==> config.mk <==
export PLATFORM = ihp-sg13g2
export DESIGN_NAME = uart_rx
export DESIGN_NICKNAME = d
export VERILOG_FILES = /design/src/rtl/uart_pkg.sv /design/src/rtl/uart_baud_gen.sv /design/src/rtl/uart_rx.sv
export SDC_FILE = /design/constraint.sdc
export NUM_CORES = 1
export LEC_CHECK = 0
export BUFFER_PORTS_ARGS = -buffer_cell sg13g2_buf_2
export CAP_MARGIN = 20
export CORE_MARGIN = 24
export CORE_UTILIZATION = 40
export CTS_BUF_LIST = sg13g2_buf_16
export CTS_CLUSTER_SIZE = 7
export DETAILED_ROUTE_END_ITERATION = 8
export MAX_ROUTING_LAYER = Metal4
export PLACE_DENSITY = 0.64
export SYNTH_ARGS = -nofsm -noshare
export SYNTH_HDL_FRONTEND = slang
export SYNTH_SLANG_ARGS = --single-unit
==> constraint.sdc <==
create_clock -name clk -period 2.2 [get_ports clk]
set_clock_uncertainty 0.05 [all_clocks]
set_input_delay 0.22 -clock clk [delete_from_list [all_inputs] [get_ports clk]]
set_output_delay 0.22 -clock clk [all_outputs]
set_load 0.005 [all_outputs]
==> src/rtl/uart_pkg.sv <==
// Shared UART definitions: baud divisors, counter width and the receive FSM
// state type. uart_tx imports the same package so that both directions decode
// the baud select identically.
package uart_pkg;

  localparam int CNT_W = 14;

  // Divisor N per baud select; one bit lasts N+1 clocks.
  localparam logic [CNT_W-1:0] DIV_SEL0 = 14'd2603;
  localparam logic [CNT_W-1:0] DIV_SEL1 = 14'd10415;
  localparam logic [CNT_W-1:0] DIV_SEL2 = 14'd5207;
  localparam logic [CNT_W-1:0] DIV_SEL3 = 14'd2603;
  localparam logic [CNT_W-1:0] DIV_SEL4 = 14'd1301;
  localparam logic [CNT_W-1:0] DIV_SEL5 = 14'd650;
  localparam logic [CNT_W-1:0] DIV_SEL6 = 14'd433;
  localparam logic [CNT_W-1:0] DIV_SEL7 = 14'd216;

  typedef enum logic [1:0] {
    ST_IDLE  = 2'd0,
    ST_START = 2'd1,
    ST_DATA  = 2'd2,
    ST_STOP  = 2'd3
  } uart_state_e;

  function automatic logic [CNT_W-1:0] baud_div(input logic [2:0] sel);
    logic [CNT_W-1:0] n;
    case (sel)
      3'd0:    n = DIV_SEL0;
      3'd1:    n = DIV_SEL1;
      3'd2:    n = DIV_SEL2;
      3'd3:    n = DIV_SEL3;
      3'd4:    n = DIV_SEL4;
      3'd5:    n = DIV_SEL5;
      3'd6:    n = DIV_SEL6;
      default: n = DIV_SEL7;
    endcase
    return n;
  endfunction

  function automatic logic maj3(input logic a, input logic b, input logic c);
    return (a & b) | (a & c) | (b & c);
  endfunction

endpackage

==> src/rtl/uart_baud_gen.sv <==
// Bit-period counter. Counts 0..div while enabled and wraps to 0, raising tick
// on the terminal count, so one tick marks every div+1 clocks. clr forces the
// count back to 0 and takes priority over counting.
module uart_baud_gen
  import uart_pkg::*;
(
  input  logic             clk,
  input  logic             rst,
  input  logic             en,
  input  logic             clr,
  input  logic [CNT_W-1:0] div,
  output logic [CNT_W-1:0] cnt,
  output logic             tick
);

  logic [CNT_W-1:0] cnt_q, cnt_d;

  // next count: clear, wrap on terminal count, or advance
  always_comb begin
    cnt_d = cnt_q;
    if (clr) begin
      cnt_d = '0;
    end else if (en) begin
      if (cnt_q == div) cnt_d = '0;
      else              cnt_d = cnt_q + 14'd1;
    end
  end

  // count register
  always_ff @(posedge clk) begin
    if (rst) cnt_q <= '0;
    else     cnt_q <= cnt_d;
  end

  assign cnt  = cnt_q;
  assign tick = en & ~clr & (cnt_q == div);

endmodule

==> src/rtl/uart_rx.sv <==
// UART receiver, 8N1, LSB first, baud from uart_pkg::baud_div.
// Optional build macro UART_RX_MAJORITY_EN: each bit is a 2-of-3 vote of the
// samples at mid-1, mid and mid+1, decided at mid+1. Without it a single
// sample at mid is used.
//
// state    | meaning
// ---------+-----------------------------------------------------------
// ST_IDLE  | line idle, waiting for a synchronized falling edge
// ST_START | timing to mid start bit; a high sample there is a glitch
// ST_DATA  | one sample per bit period, 8 bits shifted in LSB first
// ST_STOP  | sample stop bit; on a low stop (brk_q) wait for line high
module uart_rx
  import uart_pkg::*;
(
  input  logic       clk,
  input  logic       rst,
  input  logic       rx,
  input  logic [2:0] rx_baud,
  output logic [7:0] rx_dat,
  output logic       rx_ok,
  output logic       rx_err,
  output logic       rx_ing
);

  uart_state_e      state_q, state_d;
  logic [CNT_W-1:0] div_q, div_d;
  logic [7:0]       sh_q, sh_d;
  logic [2:0]       bit_cnt_q, bit_cnt_d;
  logic             brk_q, brk_d;
  logic             rx_s1_q, rx_s1_d;
  logic             rx_s2_q, rx_s2_d;
  logic             rx_prev_q, rx_prev_d;
  logic [7:0]       rx_dat_q, rx_dat_d;
  logic             rx_ok_q, rx_ok_d;
  logic             rx_err_q, rx_err_d;
  logic             rx_ing_q, rx_ing_d;
`ifdef UART_RX_MAJORITY_EN
  logic             v0_q, v0_d;
  logic             v1_q, v1_d;
`endif

  logic             bg_en, bg_clr, bg_tick;
  logic [CNT_W-1:0] bg_cnt;
  logic [CNT_W-1:0] half_m1;
  logic             start_pt;
  logic             smp;
  logic             fall;

  uart_baud_gen u_baud (
    .clk  (clk),
    .rst  (rst),
    .en   (bg_en),
    .clr  (bg_clr),
    .div  (div_q),
    .cnt  (bg_cnt),
    .tick (bg_tick)
  );

  // next-state, sampling and output pulse decode
  always_comb begin
    state_d   = state_q;
    div_d     = div_q;
    sh_d      = sh_q;
    bit_cnt_d = bit_cnt_q;
    brk_d     = brk_q;
    rx_dat_d  = rx_dat_q;
    rx_ok_d   = 1'b0;
    rx_err_d  = 1'b0;
    rx_ing_d  = rx_ing_q;
    rx_s1_d   = rx;
    rx_s2_d   = rx_s1_q;
    rx_prev_d = rx_s2_q;
    bg_clr    = 1'b0;
    bg_en     = (state_q != ST_IDLE) && !brk_q;
    fall      = rx_prev_q & ~rx_s2_q;
    half_m1   = ((div_q + 14'd1) >> 1) - 14'd1;

`ifdef UART_RX_MAJORITY_EN
    // Vote samples are captured one and two clocks ahead of the decision
    // point; the decision itself uses the live synchronized value.
    v0_d     = v0_q;
    v1_d     = v1_q;
    start_pt = (bg_cnt == half_m1 + 14'd1);
    smp      = maj3(v0_q, v1_q, rx_s2_q);
    if (state_q == ST_START) begin
      if (bg_cnt == half_m1 - 14'd1) v0_d = rx_s2_q;
      if (bg_cnt == half_m1)         v1_d = rx_s2_q;
    end else if (bg_en) begin
      if (bg_cnt == div_q - 14'd2) v0_d = rx_s2_q;
      if (bg_cnt == div_q - 14'd1) v1_d = rx_s2_q;
    end
`else
    start_pt = (bg_cnt == half_m1);
    smp      = rx_s2_q;
`endif

    case (state_q)
      ST_IDLE: begin
        if (fall) begin
          state_d   = ST_START;
          bg_clr    = 1'b1;
          div_d     = baud_div(rx_baud);
          bit_cnt_d = 3'd0;
          rx_ing_d  = 1'b1;
        end
      end
      ST_START: begin
        if (start_pt) begin
          if (smp) begin
            state_d  = ST_IDLE;
            rx_ing_d = 1'b0;
          end else begin
            state_d = ST_DATA;
            bg_clr  = 1'b1;
          end
        end
      end
      ST_DATA: begin
        if (bg_tick) begin
          sh_d      = {smp, sh_q[7:1]};
          bit_cnt_d = bit_cnt_q + 3'd1;
          if (bit_cnt_q == 3'd7) state_d = ST_STOP;
        end
      end
      ST_STOP: begin
        if (brk_q) begin
          if (rx_s2_q) begin
            brk_d   = 1'b0;
            state_d = ST_IDLE;
          end
        end else if (bg_tick) begin
          rx_ing_d = 1'b0;
          if (smp) begin
            rx_ok_d  = 1'b1;
            rx_dat_d = sh_q;
            state_d  = ST_IDLE;
          end else begin
            rx_err_d = 1'b1;
            brk_d    = 1'b1;
          end
        end
      end
      default: state_d = ST_IDLE;
    endcase
  end

  // state and registered outputs; synchronizer resets to idle-high
  always_ff @(posedge clk) begin
    if (rst) begin
      state_q   <= ST_IDLE;
      div_q     <= '0;
      sh_q      <= 8'h00;
      bit_cnt_q <= 3'd0;
      brk_q     <= 1'b0;
      rx_s1_q   <= 1'b1;
      rx_s2_q   <= 1'b1;
      rx_prev_q <= 1'b1;
      rx_dat_q  <= 8'h00;
      rx_ok_q   <= 1'b0;
      rx_err_q  <= 1'b0;
      rx_ing_q  <= 1'b0;
`ifdef UART_RX_MAJORITY_EN
      v0_q      <= 1'b1;
      v1_q      <= 1'b1;
`endif
    end else begin
      state_q   <= state_d;
      div_q     <= div_d;
      sh_q      <= sh_d;
      bit_cnt_q <= bit_cnt_d;
      brk_q     <= brk_d;
      rx_s1_q   <= rx_s1_d;
      rx_s2_q   <= rx_s2_d;
      rx_prev_q <= rx_prev_d;
      rx_dat_q  <= rx_dat_d;
      rx_ok_q   <= rx_ok_d;
      rx_err_q  <= rx_err_d;
      rx_ing_q  <= rx_ing_d;
`ifdef UART_RX_MAJORITY_EN
      v0_q      <= v0_d;
      v1_q      <= v1_d;
`endif
    end
  end

  assign rx_dat = rx_dat_q;
  assign rx_ok  = rx_ok_q;
  assign rx_err = rx_err_q;
  assign rx_ing = rx_ing_q;

endmodule
; ---- After elaboration in Yosys (flattened, before gate mapping)
; Cells that the tools add are included.
[word_totals]
wordCells = 89
out_inout_bits = 11
input_bits = 6
ff_bits = 56
[classes]
n_eq_ne = 20
n_reduce_logical = 17
mux = 27
n_bitwise = 8
add_sub_neg = 4
[ops]
columns = cell, n
row1 = $pmux 14 s6, 1
row2 = $add 14x1->14 const B, 2
row3 = $eq 14x14->1, 2
row4 = $mux 2, 8
row5 = $mux 14, 1
row6 = $ne 2x2->1 const B, 7
row7 = $sub 13x1->14 const B, 1
row8 = $eq 3x3->1 const B, 4
row9 = $mux 1, 11
row10 = $pmux 2 s4, 1
row11 = $eq 3x2->1 const B, 2
row12 = $mux 3, 2
row13 = $pmux 3 s2, 1
row14 = $reduce_and 6->1, 1
row15 = $not 1->1, 5
row16 = $reduce_and 5->1, 1
row17 = $eq 2x2->1 const B, 2
row18 = $reduce_and 2->1, 2
row19 = $reduce_and 4->1, 1
row20 = $reduce_bool 2->1, 2
row21 = $reduce_or 2->1, 2
row22 = $reduce_or 4->1, 1
row23 = $add 3x1->3 const B, 1
row24 = $and 1x1->1, 3
row25 = other kinds (12), 12

; ---- Logic depth before layout (Yosys ltp)
; Gate-level depths: netlist of the first run.
[logic_depth]
word_depth = 11
depth_mapped = 9
depth_no_buf = 7

; ---- Modules after synthesis
; From an unflattened synthesis of the first run, not the netlist that was laid out.
[hier_totals]
hier_cells = 388
hier_area_um2 = 5962.0
[modules_own_cells]
columns = module, area_per_inst_um2, cells_per_inst, seq_area_each_um2, instances
row1 = uart_rx, 4436.1, 293, 2057.5, 1
row2 = uart_baud_gen, 1525.9, 95, 685.8, 1

; ---- Worst setup path after synthesis of the first run
; OpenSTA, ideal clock, no wires.
[synth_timing]
path_type = flip-flop to flip-flop
startpoint = register div_q[0]
endpoint = register u_baud.cnt_q[0], in the netlist u_baud.cnt[0]
setup_ns = 0.126
path_buffers = 2
t_arrival_ns = 1.621
path_slack_ns = 0.403
required_ns = 2.024
synth_period_minus_slack_ns = 1.797
stages_incl_launch_ff = 10
cell_sequence = dfrbpq_1 buf_8 nor4_2 nand3_1 mux2_1 or4_1 or4_1 nor4_2 buf_8 nor3_1
[synth_between]
elab_chain_cells = 6
elab_cells_between_ends = 8
cone_classes = add/sub (2) / eq/ne (2) / mux (3) / reduce/logical (1)
[synth_lines]
columns = item, line_no
row1 = start: declaration, uart_rx.sv:26  ; logic [CNT_W-1:0] div_q, div_d;
row2 = start signal: assignment, uart_rx.sv:168  ; div_q <= div_d;
row3 = $add 14x1->14, uart_rx.sv:76  ; half_m1 = ((div_q + 14'd1) >> 1) - 14'd1;
row4 = $sub 13x1->14, uart_rx.sv:76
row5 = $eq 14x14->1, uart_rx.sv:93  ; start_pt = (bg_cnt == half_m1);
row6 = $mux 1, uart_rx.sv:108  ; if (start_pt) begin
row7 = $pmux 1 s2, uart_rx.sv:97  ; case (state_q)
row8 = $reduce_or 2->1 (no source line), -
row9 = end signal: assignment, uart_baud_gen.sv:32  ; else cnt_q <= cnt_d;
row10 = end: declaration, uart_baud_gen.sv:16  ; logic [CNT_W-1:0] cnt_q, cnt_d;
; Parallel ways exist; a longest one is shown, timed or not.
; A chain may end at the register's enable or synchronous reset.

; ---- Worst setup path in the final report of the first run
[layout_timing]
startpoint = register div_q[0]
endpoint = register u_baud.cnt_q[10], in the netlist u_baud.cnt[10]
; Same word-level chain as after synthesis.

==> results summary, run 1 <==
The number of distinct library cell variants in the gate-level netlist after synthesis is 32. The reg2reg setup slack is 280 ps. The total of warnings raised by yosys is 1. The largest incremental delay on the critical path came out at 300 ps. In this run the critical register-to-register path is captured at u_baud.cnt[10]$_SDFFE_PP0P_. The post-detailed-route DRC marker count came out at 0. The total core area is 0.0143 mm^2.

The CTS sink count is 56. The post-route setup TNS is 0 ps. The number of setup violations in the final report is 0. The highest fanout seen on the critical path is 8. In the synthesized netlist the dominant register cell turns out to be sg13g2_dfrbpq_1. At the pin with the least slew margin, the transition time is ~330 ps. Of the total power, the share spent switching nets is 0.158. The number of buffers and inverters on the critical path came out at 2. The repair_antennas step left the layout with diodes totalling 0.

The area overhead of the layout relative to synthesis came out at 14.8%. For this design the static power due to leakage is a little under 0.5 uW. The reg-to-reg startpoint is div_q[0]$_SDFFE_PP0P_. The half-perimeter wire length after detailed placement is 7750 um. The number of instances in the synthesized netlist came out at ~380. The combinational fraction of design power is 0.062. The width of the die came out at 171 um. The clock slew at the register clock pins of the worst setup and hold paths came out at 20 ps. Yosys attributes the largest share of cell area to sg13g2_dfrbpq_1 (46%), sg13g2_xor2_1 (6.5%), sg13g2_a21oi_1 (5.6%), sg13g2_nor3_1 (4.7%), sg13g2_nor2_1 (4.0%).

Of the total power, the clock network draws 0.359. The max-fanout violation count came out at 0. The number of detailed-route iterations in the first pass is 4. The via total after detailed routing came out at 2,664. The internal portion of the total power is 2040 uW.

The number of buffers inserted during clock tree synthesis came out at 9. The largest net degree at the start of global routing is 9. The number of setup buffers added after CTS came out at 0. Across every metal layer, demand over resource in global routing totals 0.0657.

The die is 171 um tall. The flow ran to the end, and the final reports show no timing, DRC or antenna violations. The average cell area after synthesis came out at 16.0 um^2.

The largest area contributor in the netlist is sg13g2_dfrbpq_1. The starting utilization of the core area came out at 0.420. The worst hold path begins at rx. The H-tree generated during clock tree synthesis spans 3 levels. During I/O placement, the number of pins put on the boundary was 17. No sink is reached through more buffers than the 2 on the longest clock path.

The number of cells on the worst reg-to-reg path is 9. The buffer type at the clock tree root is sg13g2_buf_16. The endpoint type of the worst setup path is a flop. In this run the worst hold path is classified as in2reg. The count of hold buffers inserted by post-cts repair came out at 0. The die outline area is 0.0291 mm^2.

For this block, the routed nets add up to a little under 10,000 um of wire. The clock tree from TritonCTS is done. Data on the critical path arrives at its endpoint at 1910 ps.

Setup repair after global routing left no endpoint under its margin. The synthesized design contains 56 register bits. The number of cell rows came out at 31. The sequential share of power is 0.579. The net count reported at finish is 464. The slowest stage of the critical path is the sg13g2_or4_2 cell. The worst hold margin is roughly 170 ps. The final critical path time including I/O delays and setup came out at 1920 ps. The power per unit of standard cell area came out at around 350 mW/mm^2.

The final number of max-transition violations is 0. The share of synthesized area in the top cell type comes to 0.456. The number of antenna violations at the first check in global routing is 0. The count of nets left with antenna violations after detail routing is 0.

The last weighted congestion value of the routability-driven placer came out at 0.593. The post-cts sizing count came out at 0. Of the cells placed in the final design, the portion with a size suffix greater than 1 is 0.0658. The cell area after synthesis came out at 0.00602 mm^2. The highest attainable clock frequency is 0.521 GHz.

The number of hold-slack violations in the final timing report came out at 0. The average vias per placed instance is 5.84. The analysis attributes to net switching a power of roughly 380 uW. The global-route wire length before repair is 16,100 um. The count of buffers from port buffering is 16. At the worst endpoint, the required time is 2190 ps. STA classifies the critical path startpoint as a flop.

The DRC violation total after the first TritonRoute iteration came out at 144. The fraction of the cycle the final worst path needs came out at 0.873. The path with the worst hold slack has its endpoint at rx_s1_q$_SDFF_PP1_. The critical path start-end classification is reg2reg.

The well-tap cell count came out at 0. The cell family with the largest share of critical-path delay is simple AND/OR/NAND/NOR gates. The clock insertion delay at the later pin of the skew report came out at 160 ps. The highest ir drop seen on vdd is 5.94 mV. The share of synthesized area occupied by flip-flops and latches came out at 0.456. Summed over all layers, the global routing overflow is 0. Walking the worst path, the cells encountered are buf_1 -> or4_2 -> nor3_1 -> xnor2_1 -> or4_1 -> or4_1 -> nor4_2 -> buf_1 -> nor3_1. The tool flagged a number of max-cap violations equal to 0.

The number of global-route vias before repair is 2,721. The depth of the worst hold-timing path is 2. The detailed-route wire length per cell came out at 21.6 um. The tightest slew margin relative to the limit came out at 0.869.
## layer usage
metal,track usage,wire [um]
Metal2,0.114,5160
Metal3,0.0780,4450
Metal4,0.00155,234
Metal5,-,0
## through the flow
stage | instance area, um^2 | worst slack, ps | total power (uW) | util | instances
2_1_floorplan | 6420 | 403 | 1530 | - | 430
3_3_place_gp | 6500 | 315 | 1560 | 0.453 | 447
3_5_place_dp | 6500 | 313 | 1560 | 0.453 | 447
4_1_cts | 6910 | 304 | 2440 | 0.482 | 456
5_1_grt | 6910 | 132 | 2500 | 0.482 | 456
6_report | 6910 | 279 | 2430 | 0.482 | 456
## synth_stat cells, types with 3 or more instances
master            n
sg13g2_and3_1     4
sg13g2_or2_1      5
sg13g2_nor4_2     3
sg13g2_and2_1     7
sg13g2_a221oi_1   4
sg13g2_buf_8      4
sg13g2_inv_1     14
sg13g2_nand4_1    6
sg13g2_nor4_1    10
sg13g2_dfrbpq_1  56
sg13g2_or4_1      5
sg13g2_and4_1     5
sg13g2_o21ai_1   12
sg13g2_a21oi_1   37
sg13g2_nand2b_1  10
sg13g2_mux2_1    10
sg13g2_a22oi_1    3
sg13g2_buf_1     18
sg13g2_nor2b_1   11
sg13g2_nand2_1   25
sg13g2_xnor2_1   14
sg13g2_nand3b_1   4
sg13g2_nor3_1    31
sg13g2_xor2_1    27
sg13g2_nand3_1   11
sg13g2_nor2_1    33
## power by group through the flow
stage | sequential (uW) | combinational, uW | clock (uW)
6_report | 1400 | 151 | 871
5_1_grt | 1400 | 169 | 928
4_1_cts | 1400 | 149 | 890
3_5_place_dp | 1410 | 148 | 0
3_3_place_gp | 1410 | 147 | 0
2_1_floorplan | 1410 | 125 | 0
## area by class of cell
type	count	area, um^2
Tie cell	56	406
Multi-Input combinational cell	281	2960
Sequential cell	56	2740
Timing Repair Buffer	40	319
Clock buffer	9	408
Inverter	14	76.2
Fill cell	863	7430
## state kept, by name, summed over array words and instances (netlist names), 2 cells and up
signal and cells:
div_q 14, u_baud.cnt 14, rx_dat 8, sh_q 8, bit_cnt_q 3, state_q 2
## kinds of logic (layout without fill, tap and decap cells)
kind of cell	after synthesis	after routing	synth area share
flip-flops	56	56	0.456
buffers and inverters	37	63	0.0516
AND/OR/NAND/NOR	173	173	0.271
multiplexers	10	10	0.0301
other	1	56	0.00121
AO/OA/AOI/OAI	57	57	0.0910
XOR/XNOR	41	41	0.0989
## worst max path at each step
| stage | startpoint | end | slack, ps | cells past startpoint |
|---|---|---|---|---|
| 2_1_floorplan | div_q[0]$_SDFFE_PP0P_ | u_baud.cnt[0]$_SDFFE_PP0P_ | 400 | 9 |
| 3_3_place_gp | div_q[0]$_SDFFE_PP0P_ | u_baud.cnt[6]$_SDFFE_PP0P_ | 310 | 9 |
| 3_5_place_dp | div_q[0]$_SDFFE_PP0P_ | u_baud.cnt[10]$_SDFFE_PP0P_ | 310 | 9 |
| 4_1_cts | div_q[0]$_SDFFE_PP0P_ | u_baud.cnt[10]$_SDFFE_PP0P_ | 300 | 9 |
| 5_1_grt | div_q[1]$_SDFFE_PP0P_ | rx_dat[2]$_SDFFE_PP0P_ | 130 | 8 |
| 6_report | div_q[0]$_SDFFE_PP0P_ | u_baud.cnt[10]$_SDFFE_PP0P_ | 280 | 9 |
## cells in the final DEF, fill, tap and decap left out
cell type and instances:
sg13g2_and2_1 7, sg13g2_buf_1 24, sg13g2_nand2_1 25, sg13g2_a21oi_1 37, sg13g2_or2_1 5, sg13g2_xor2_1 27, sg13g2_nand4_1 6, sg13g2_a21o_1 1
sg13g2_nand2b_1 10, sg13g2_o21ai_1 12, sg13g2_buf_16 9, sg13g2_or4_2 1, sg13g2_nor4_2 3, sg13g2_or4_1 5, sg13g2_dfrbpq_1 56, sg13g2_nor2_1 33
sg13g2_a22oi_1 3, sg13g2_xnor2_1 14, sg13g2_nand3_1 11, sg13g2_mux2_1 10, sg13g2_and3_1 4, sg13g2_tiehi 56, sg13g2_nor4_1 10, sg13g2_buf_2 16
sg13g2_a221oi_1 4, sg13g2_nor2b_1 11, sg13g2_nor3_1 31, sg13g2_and4_2 1, sg13g2_nand3b_1 4, sg13g2_inv_1 14, sg13g2_and4_1 5, sg13g2_or3_1 1
Note: power is estimated with default switching activity, not from simulation.
==> inputs of run 2 (changes only) <==
--- a/config.mk
+++ b/config.mk
@@ -7,13 +7,15 @@
 export LEC_CHECK = 0
 export BUFFER_PORTS_ARGS = -buffer_cell sg13g2_buf_2
 export CAP_MARGIN = 20
+export CELL_PAD_IN_SITES_DETAIL_PLACEMENT = 1
+export CELL_PAD_IN_SITES_GLOBAL_PLACEMENT = 2
 export CORE_MARGIN = 24
 export CORE_UTILIZATION = 40
 export CTS_BUF_LIST = sg13g2_buf_16
 export CTS_CLUSTER_SIZE = 7
 export DETAILED_ROUTE_END_ITERATION = 8
 export MAX_ROUTING_LAYER = Metal4
-export PLACE_DENSITY = 0.64
+export PLACE_DENSITY = 0.86
 export SYNTH_ARGS = -nofsm -noshare
 export SYNTH_HDL_FRONTEND = slang
 export SYNTH_SLANG_ARGS = --single-unit
==> run 2 against run 1 <==
Routed wire length rose by 10%. Largest power group unchanged. Maximum frequency fell by 0.93%. Global-route usage rose by 0.82 points. Critical path depth did not move. Sequential power barely moved. Total power rose by 0.15%. Critical endpoint unchanged. Die area did not move. Sequential share of layout area barely moved.
==> results summary, run 2 (synthesized netlist as in run 1, its figures left out) <==
The width of the die is 171 um (unchanged). The type of the tightest min-delay check is in2reg (unchanged). The fraction of the cycle the final worst path needs is 0.881 (was 0.873).

The arrival time of the worst setup path is 1930 ps (was 1910 ps). The number of setup violations in the final report is 0 (unchanged). The largest net degree at the start of global routing is 9 (unchanged). The number of buffers between clock root and the deepest sink was 2 (unchanged).

The number of buffers inserted during clock tree synthesis is 9 (unchanged). The clock slew at the register clock pins of the worst setup and hold paths was 20 ps (about the same). The starting utilization of the core area came out at 0.420 (unchanged). The clock insertion delay at the later pin of the skew report is 160 ps (about the same). The via total after detailed routing is 2,654 (was 2,664). The I/O pin count came out at 17 (unchanged). The global-route wire length before repair came to 17,900 um (was 16,100 um).

The max-fanout violation count is 0 (unchanged). The area of combinational cells with multiple inputs came out at 0.00296 mm^2 (unchanged). Cells along the critical path: buf_1 -> or4_2 -> nor3_1 -> xnor2_1 -> or4_1 -> or4_1 -> nor4_2 -> buf_1 -> nor3_1 (unchanged). The number of setup buffers added after CTS is 0 (unchanged). The depth of the worst hold-timing path was 2 (unchanged). The average vias per placed instance came to 5.83 (was 5.84). The critical path start-end classification is reg2reg (unchanged).

The post-cts sizing count is 0 (unchanged). Setup repair after global routing missed its margin: false (unchanged). The total core area is 0.0143 mm^2 (unchanged). The cell depth of the worst setup path is 9 (unchanged). The final wirelength came out at 10,900 um (was 9850 um).

The fill cell total of the finished layout came out at 1,005 (was 863). The library cell contributing the largest single delay on the critical path was sg13g2_or4_2 (unchanged). The largest incremental delay on the critical path came to 300 ps (about the same). The count of hold buffers inserted by post-cts repair came out at 0 (unchanged).

The number of cell rows came out at 31 (unchanged). The height of the die came out at 171 um (unchanged). The highest attainable clock frequency came to 0.516 GHz (was 0.521 GHz). The max-cap violation count came to 0 (unchanged).

The detailed-route wire length per cell is 23.9 um (was 21.6 um). The total routing resource utilization after global routing came out at 0.0739 (was 0.0657). The post-detailed-route DRC marker count came out at 0 (unchanged). Most frequent cells in the layout: sg13g2_dfrbpq_1 (56), sg13g2_tiehi (56), sg13g2_a21oi_1 (37), sg13g2_nor2_1 (33), sg13g2_nor3_1 (31) (unchanged).

The buffer type at the clock tree root is sg13g2_buf_16 (unchanged). The cell family with the largest share of critical-path delay is simple AND/OR/NAND/NOR gates (unchanged). The transition time of the tightest slew-check pin came to 352 ps (was 328 ps). The count of buffers from port buffering is 16 (unchanged). The half-perimeter wire length after detailed placement is 8680 um (was 7750 um). The CTS sink count came out at 56 (unchanged). The total grt overflow came out at 0 (unchanged). The core occupancy in the finished layout is 0.481 (was 0.482). The worst hold margin came to 172 ps (was 171 ps). The fraction of layout cells with a size suffix above 1 came out at 0.0681 (was 0.0658).

The endpoint type of the worst setup path is a flop (unchanged). The power per unit of standard cell area came out at 352 mW/mm^2 (was 351 mW/mm^2). The number of detailed-route iterations in the first pass came to 4 (unchanged). The number of antenna violations at the first check in global routing is 0 (unchanged). The data required time at the worst endpoint came out at 2190 ps (about the same). The net count reported at finish came out at 463 (was 464). The number of buffers and inverters on the critical path came out at 2 (unchanged). The last weighted congestion value of the routability-driven placer is 0.558 (was 0.593). The H-tree depth came out at 3 (unchanged). The DRC violation total after the first TritonRoute iteration is 148 (was 144).

The combined flip-flop and latch cell area is 0.00274 mm^2 (unchanged). The area overhead of the layout relative to synthesis came out at 14.7% (was 14.8%). The clock tree from TritonCTS is done (unchanged).

The final number of max-transition violations came out at 0 (unchanged). The die outline area is 0.0291 mm^2 (unchanged). The number of cell instances on the worst register-to-register path came out at 9 (unchanged). Status: finished clean (unchanged). The standby leakage power came out at 0.452 uW (was 0.491 uW). The number of global-route vias before repair is 2,750 (was 2,721). The well-tap cell count is 0 (unchanged). The antenna cell count is 0 (unchanged).

The tightest slew margin relative to the limit came out at 0.860 (was 0.869). The highest ir drop seen on vdd is 3.34 mV (was 5.94 mV). The final critical path time including I/O delays and setup is 1940 ps (was 1920 ps). The count of nets left with antenna violations after detail routing came out at 0 (unchanged). The minimum setup slack after placement is 265 ps (was 313 ps).

The final worst setup slack came out at 261 ps (was 279 ps). The number of hold-slack violations in the final timing report is 0 (unchanged). The post-route setup TNS is 0 ps (unchanged). The highest fanout seen on the critical path was 8 (unchanged). The startpoint class of the critical path is a flop (unchanged).
-- run 2: cell count changes in the layout (fill, tap and decap cells not counted), sizes merged --
cell | previous run | this run
buf | 49 | 48
-- run 2: worst reg2reg max path, stage by stage (launching register included) --
cell             delay (ps)
sg13g2_dfrbpq_1         190
sg13g2_buf_1            140
sg13g2_or4_2            300
sg13g2_nor3_1           210
sg13g2_xnor2_1          110
sg13g2_or4_1            160
sg13g2_or4_1            210
sg13g2_nor4_2           150
sg13g2_buf_1            200
sg13g2_nor3_1            80
-- run 2: layer usage --
layer,vias to the layer above,GRT usage,wire (um)
Metal5,-,-,0
Metal4,0,0,115
Metal3,20,0.0829,4600
Metal1,1445,-,-
Metal2,1189,0.136,6170
-- run 2: layout make-up --
type | instances | area share
multi-input combinational | 281 | 0.428
sequential | 56 | 0.397
clock buffer | 9 | 0.0591
tie | 56 | 0.0589
timing repair buffer | 39 | 0.0455
inverter | 14 | 0.0110
-- run 2: power by group --
part,total (uW),internal [uW],switching (uW)
Combinational,154,56.8,97.1
Sequential,1400,1390,12.5
Clock,872,594,277
Total,2430,2040,387
-- run 2: per-stage QoR --
stage                     area [um^2]  total power, uW  instances
after floorplan                  6420             1530        430
after global placement           6500             1560        446
after detailed placement         6500             1570        446
after CTS                        6910             2450        455
after global routing             6910             2510        455
final                            6910             2430        455
-- run 2: path summary, 6_finish.rpt --
| check | startpoint | end | slack, ps |
|---|---|---|---|
| worst max-delay path | div_q[0]$_SDFFE_PP0P_ | u_baud.cnt[10]$_SDFFE_PP0P_ | 260 |
| worst min-delay path | rx | rx_s1_q$_SDFF_PP1_ | 170 |
| worst max register to register | div_q[0]$_SDFFE_PP0P_ | u_baud.cnt[10]$_SDFFE_PP0P_ | 260 |
| worst min register to register | rx_s1_q$_SDFF_PP1_ | rx_prev_d$_SDFF_PP1_ | 230 |
==> inputs of run 3 (changes only) <==
--- a/config.mk
+++ b/config.mk
@@ -9,6 +9,7 @@
 export CAP_MARGIN = 20
 export CELL_PAD_IN_SITES_DETAIL_PLACEMENT = 1
 export CELL_PAD_IN_SITES_GLOBAL_PLACEMENT = 2
+export CORE_ASPECT_RATIO = 0.5
 export CORE_MARGIN = 24
 export CORE_UTILIZATION = 40
 export CTS_BUF_LIST = sg13g2_buf_16
==> run 3 against run 2 <==
Die area is 2.5% higher. Utilization hardly changed. Cell count is 1.1% higher. Critical path depth is 1 lower. Critical path type unchanged. Sequential cell count stayed put. First-iteration DRC count is 41% lower. Largest power group unchanged. Highest routed layer unchanged. Register-to-register slack hardly changed. Via count is 2.3% higher. Global-route usage hardly changed. Setup slack worse by 1.5 ps. Routed wire length is 1.1% higher.
==> results summary, run 3 (synthesized netlist as in run 1, its figures left out) <==
The minimum setup slack after placement is 173 ps (was 265 ps). The I/O pin count came out at 17 (unchanged). Setup repair after global routing missed its margin: false (unchanged). The arrival time of the worst setup path came to 1930 ps (about the same). The number of detailed-route iterations in the first pass is 4 (unchanged). The average vias per placed instance came out at 5.90 (was 5.83).

The net count reported at finish came out at 468 (was 463). The final wirelength came out at 11,000 um (was 10,900 um). The reg2reg setup slack is 260 ps (about the same). The number of buffers between clock root and the deepest sink is 2 (unchanged). The data required time at the worst endpoint came out at 2190 ps (about the same). The DRC violation total after the first TritonRoute iteration came out at 87 (was 148). The CTS sink count was 56 (unchanged).

The total grt overflow is 0 (unchanged). The overall power came out at 2440 uW (was 2430 uW). The final worst setup slack came to 259 ps (was 261 ps). The clock slew at the register clock pins of the worst setup and hold paths was 20 ps (about the same). The number of cell instances on the worst register-to-register path came out at 8 (was 9). The largest net degree at the start of global routing is 9 (unchanged). The via total after detailed routing was 2,715 (was 2,654). The critical path start-end classification was reg2reg (unchanged). The clock insertion delay at the later pin of the skew report is 170 ps (was 160 ps).

The buffer type at the clock tree root is sg13g2_buf_16 (unchanged). The final critical path time including I/O delays and setup is 1940 ps (about the same). The depth of the worst hold-timing path was 2 (unchanged).

The standby leakage power came out at 0.455 uW (was 0.452 uW). The last weighted congestion value of the routability-driven placer is 0.551 (was 0.558). The endpoint of the worst hold-timing path is rx_s1_q$_SDFF_PP1_ (unchanged). The total routing resource utilization after global routing came out at 0.0739 (about the same). The fraction of the cycle the final worst path needs was 0.882 (was 0.881). The worst hold margin came out at 170 ps (was 172 ps). The height of the die is 135 um (was 171 um).

The startpoint class of the critical path is a flop (unchanged). The endpoint type of the worst setup path is a flop (unchanged). The post-detailed-route DRC marker count was 0 (unchanged). Status: finished clean (unchanged). The starting utilization of the core area was 0.418 (was 0.420). The number of setup violations in the final report came to 0 (unchanged).

The max-cap violation count came out at 0 (unchanged). The detailed-route wire length per cell came out at 23.9 um (about the same). The number of antenna violations at the first check in global routing came out at 0 (unchanged). The count of buffers from port buffering came out at 16 (unchanged).

The Metal4 routed wirelength is 137 um (was 115 um). The core occupancy in the finished layout came out at 0.482 (was 0.481). The global-route wire length before repair is 18,600 um (was 17,900 um). The power per unit of standard cell area came out at 352 mW/mm^2 (about the same). The fraction of layout cells with a size suffix above 1 came to 0.0674 (was 0.0681).

The max-fanout violation count is 0 (unchanged). The area overhead of the layout relative to synthesis is 15.3% (was 14.7%). The final number of max-transition violations was 0 (unchanged).

The start point of the worst min-delay path is rx (unchanged). The terminus of the critical flop-to-flop path is bit_cnt_q[2]$_SDFFE_PP0P_ (was u_baud.cnt[10]$_SDFFE_PP0P_). The post-route setup TNS came out at 0 ps (unchanged). The post-cts sizing count is 0 (unchanged). The highest fanout seen on the critical path was 5 (was 8). The total core area came out at 0.0144 mm^2 (was 0.0143 mm^2). The number of hold-slack violations in the final timing report was 0 (unchanged). The die outline area is 0.0298 mm^2 (was 0.0291 mm^2). The tightest slew margin relative to the limit is 0.878 (was 0.860). The highest ir drop seen on vdd is 4.59 mV (was 3.34 mV). The H-tree depth is 3 (unchanged). The type of the tightest min-delay check is in2reg (unchanged). The Metal2 wire length came to 6030 um (was 6170 um). The half-perimeter wire length after detailed placement is 8640 um (was 8680 um). The number of cell rows is 22 (was 31). The well-tap cell count came to 0 (unchanged). The number of global-route vias before repair came to 3,023 (was 2,750).

The clock tree from TritonCTS was done (unchanged). Most frequent cells in the layout: sg13g2_dfrbpq_1 (56), sg13g2_tiehi (56), sg13g2_a21oi_1 (37), sg13g2_nor2_1 (33), sg13g2_nor3_1 (31) (unchanged). The antenna cell count is 0 (unchanged). The count of nets left with antenna violations after detail routing is 0 (unchanged). The number of buffers inserted during clock tree synthesis came out at 9 (unchanged). The startpoint of the worst setup timing path is div_q[6]$_SDFFE_PP0P_ (was div_q[0]$_SDFFE_PP0P_). The reg-to-reg startpoint is div_q[6]$_SDFFE_PP0P_ (was div_q[0]$_SDFFE_PP0P_). The detailed-routed wire length on Metal3 is 4830 um (was 4600 um). The highest attainable clock frequency is 0.515 GHz (was 0.516 GHz).

The transition time of the tightest slew-check pin was 305 ps (was 352 ps). The width of the die is 221 um (was 171 um).
-- run 3: cell types whose count changed in the layout (fill, tap and decap cells not counted), sizes merged --
| cell | delta |
|---|---|
| buf | +5 |
-- run 3: cell type report --
| cell class | count | area, um^2 |
|---|---|---|
| Timing Repair Buffer | 44 | 350 |
| Inverter | 14 | 76.2 |
| Sequential cell | 56 | 2740 |
| Tie cell | 56 | 406 |
| Fill cell | 993 | 7470 |
| Multi-Input combinational cell | 281 | 2960 |
| Clock buffer | 9 | 408 |
-- run 3: through the flow --
step | area [um^2] | std cells
2_1_floorplan | 6420 | 430
3_3_place_gp | 6510 | 448
3_5_place_dp | 6510 | 448
4_1_cts | 6920 | 457
5_1_grt | 6940 | 460
6_report | 6940 | 460
-- run 3: routing by layer --
| layer | up-vias | part of all wire | global-route usage |
|---|---|---|---|
| Metal4 | 0 | 0.012 | 0 |
| Metal3 | 19 | 0.44 | 0.0855 |
| Metal5 | - | 0 | - |
| Metal2 | 1233 | 0.55 | 0.133 |
| Metal1 | 1463 | - | - |
-- run 3: how the worst max path moves through the flow --
stage	endpoint	slack, ps	cells after the start
after floorplan	u_baud.cnt[0]$_SDFFE_PP0P_	400	9
after global placement	u_baud.cnt[11]$_SDFFE_PP0P_	280	8
after detailed placement	u_baud.cnt[12]$_SDFFE_PP0P_	170	8
after CTS	u_baud.cnt[12]$_SDFFE_PP0P_	160	8
after global routing	bit_cnt_q[2]$_SDFFE_PP0P_	30	8
final	bit_cnt_q[2]$_SDFFE_PP0P_	260	8
-- run 3: critical path: stages, from the launching register on --
cell and delay (ps):
sg13g2_dfrbpq_1 230, sg13g2_buf_1 150, sg13g2_xor2_1 90, sg13g2_nor4_1 260
sg13g2_nand4_1 260, sg13g2_nor3_1 320, sg13g2_nor2_1 160, sg13g2_or4_1 210
sg13g2_a21oi_1 80
-- run 3: repair_timing --
action	4_1_cts	5_1_grt
hold buffers	0	0
setup buffers	0	3
endpoints found under the setup margin	0	8
-- run 3: where the power goes --
group | internal, uW | switching, uW | total [uW]
Combinational | 57.2 | 101 | 159
Sequential | 1390 | 11.6 | 1400
Clock | 594 | 286 | 881
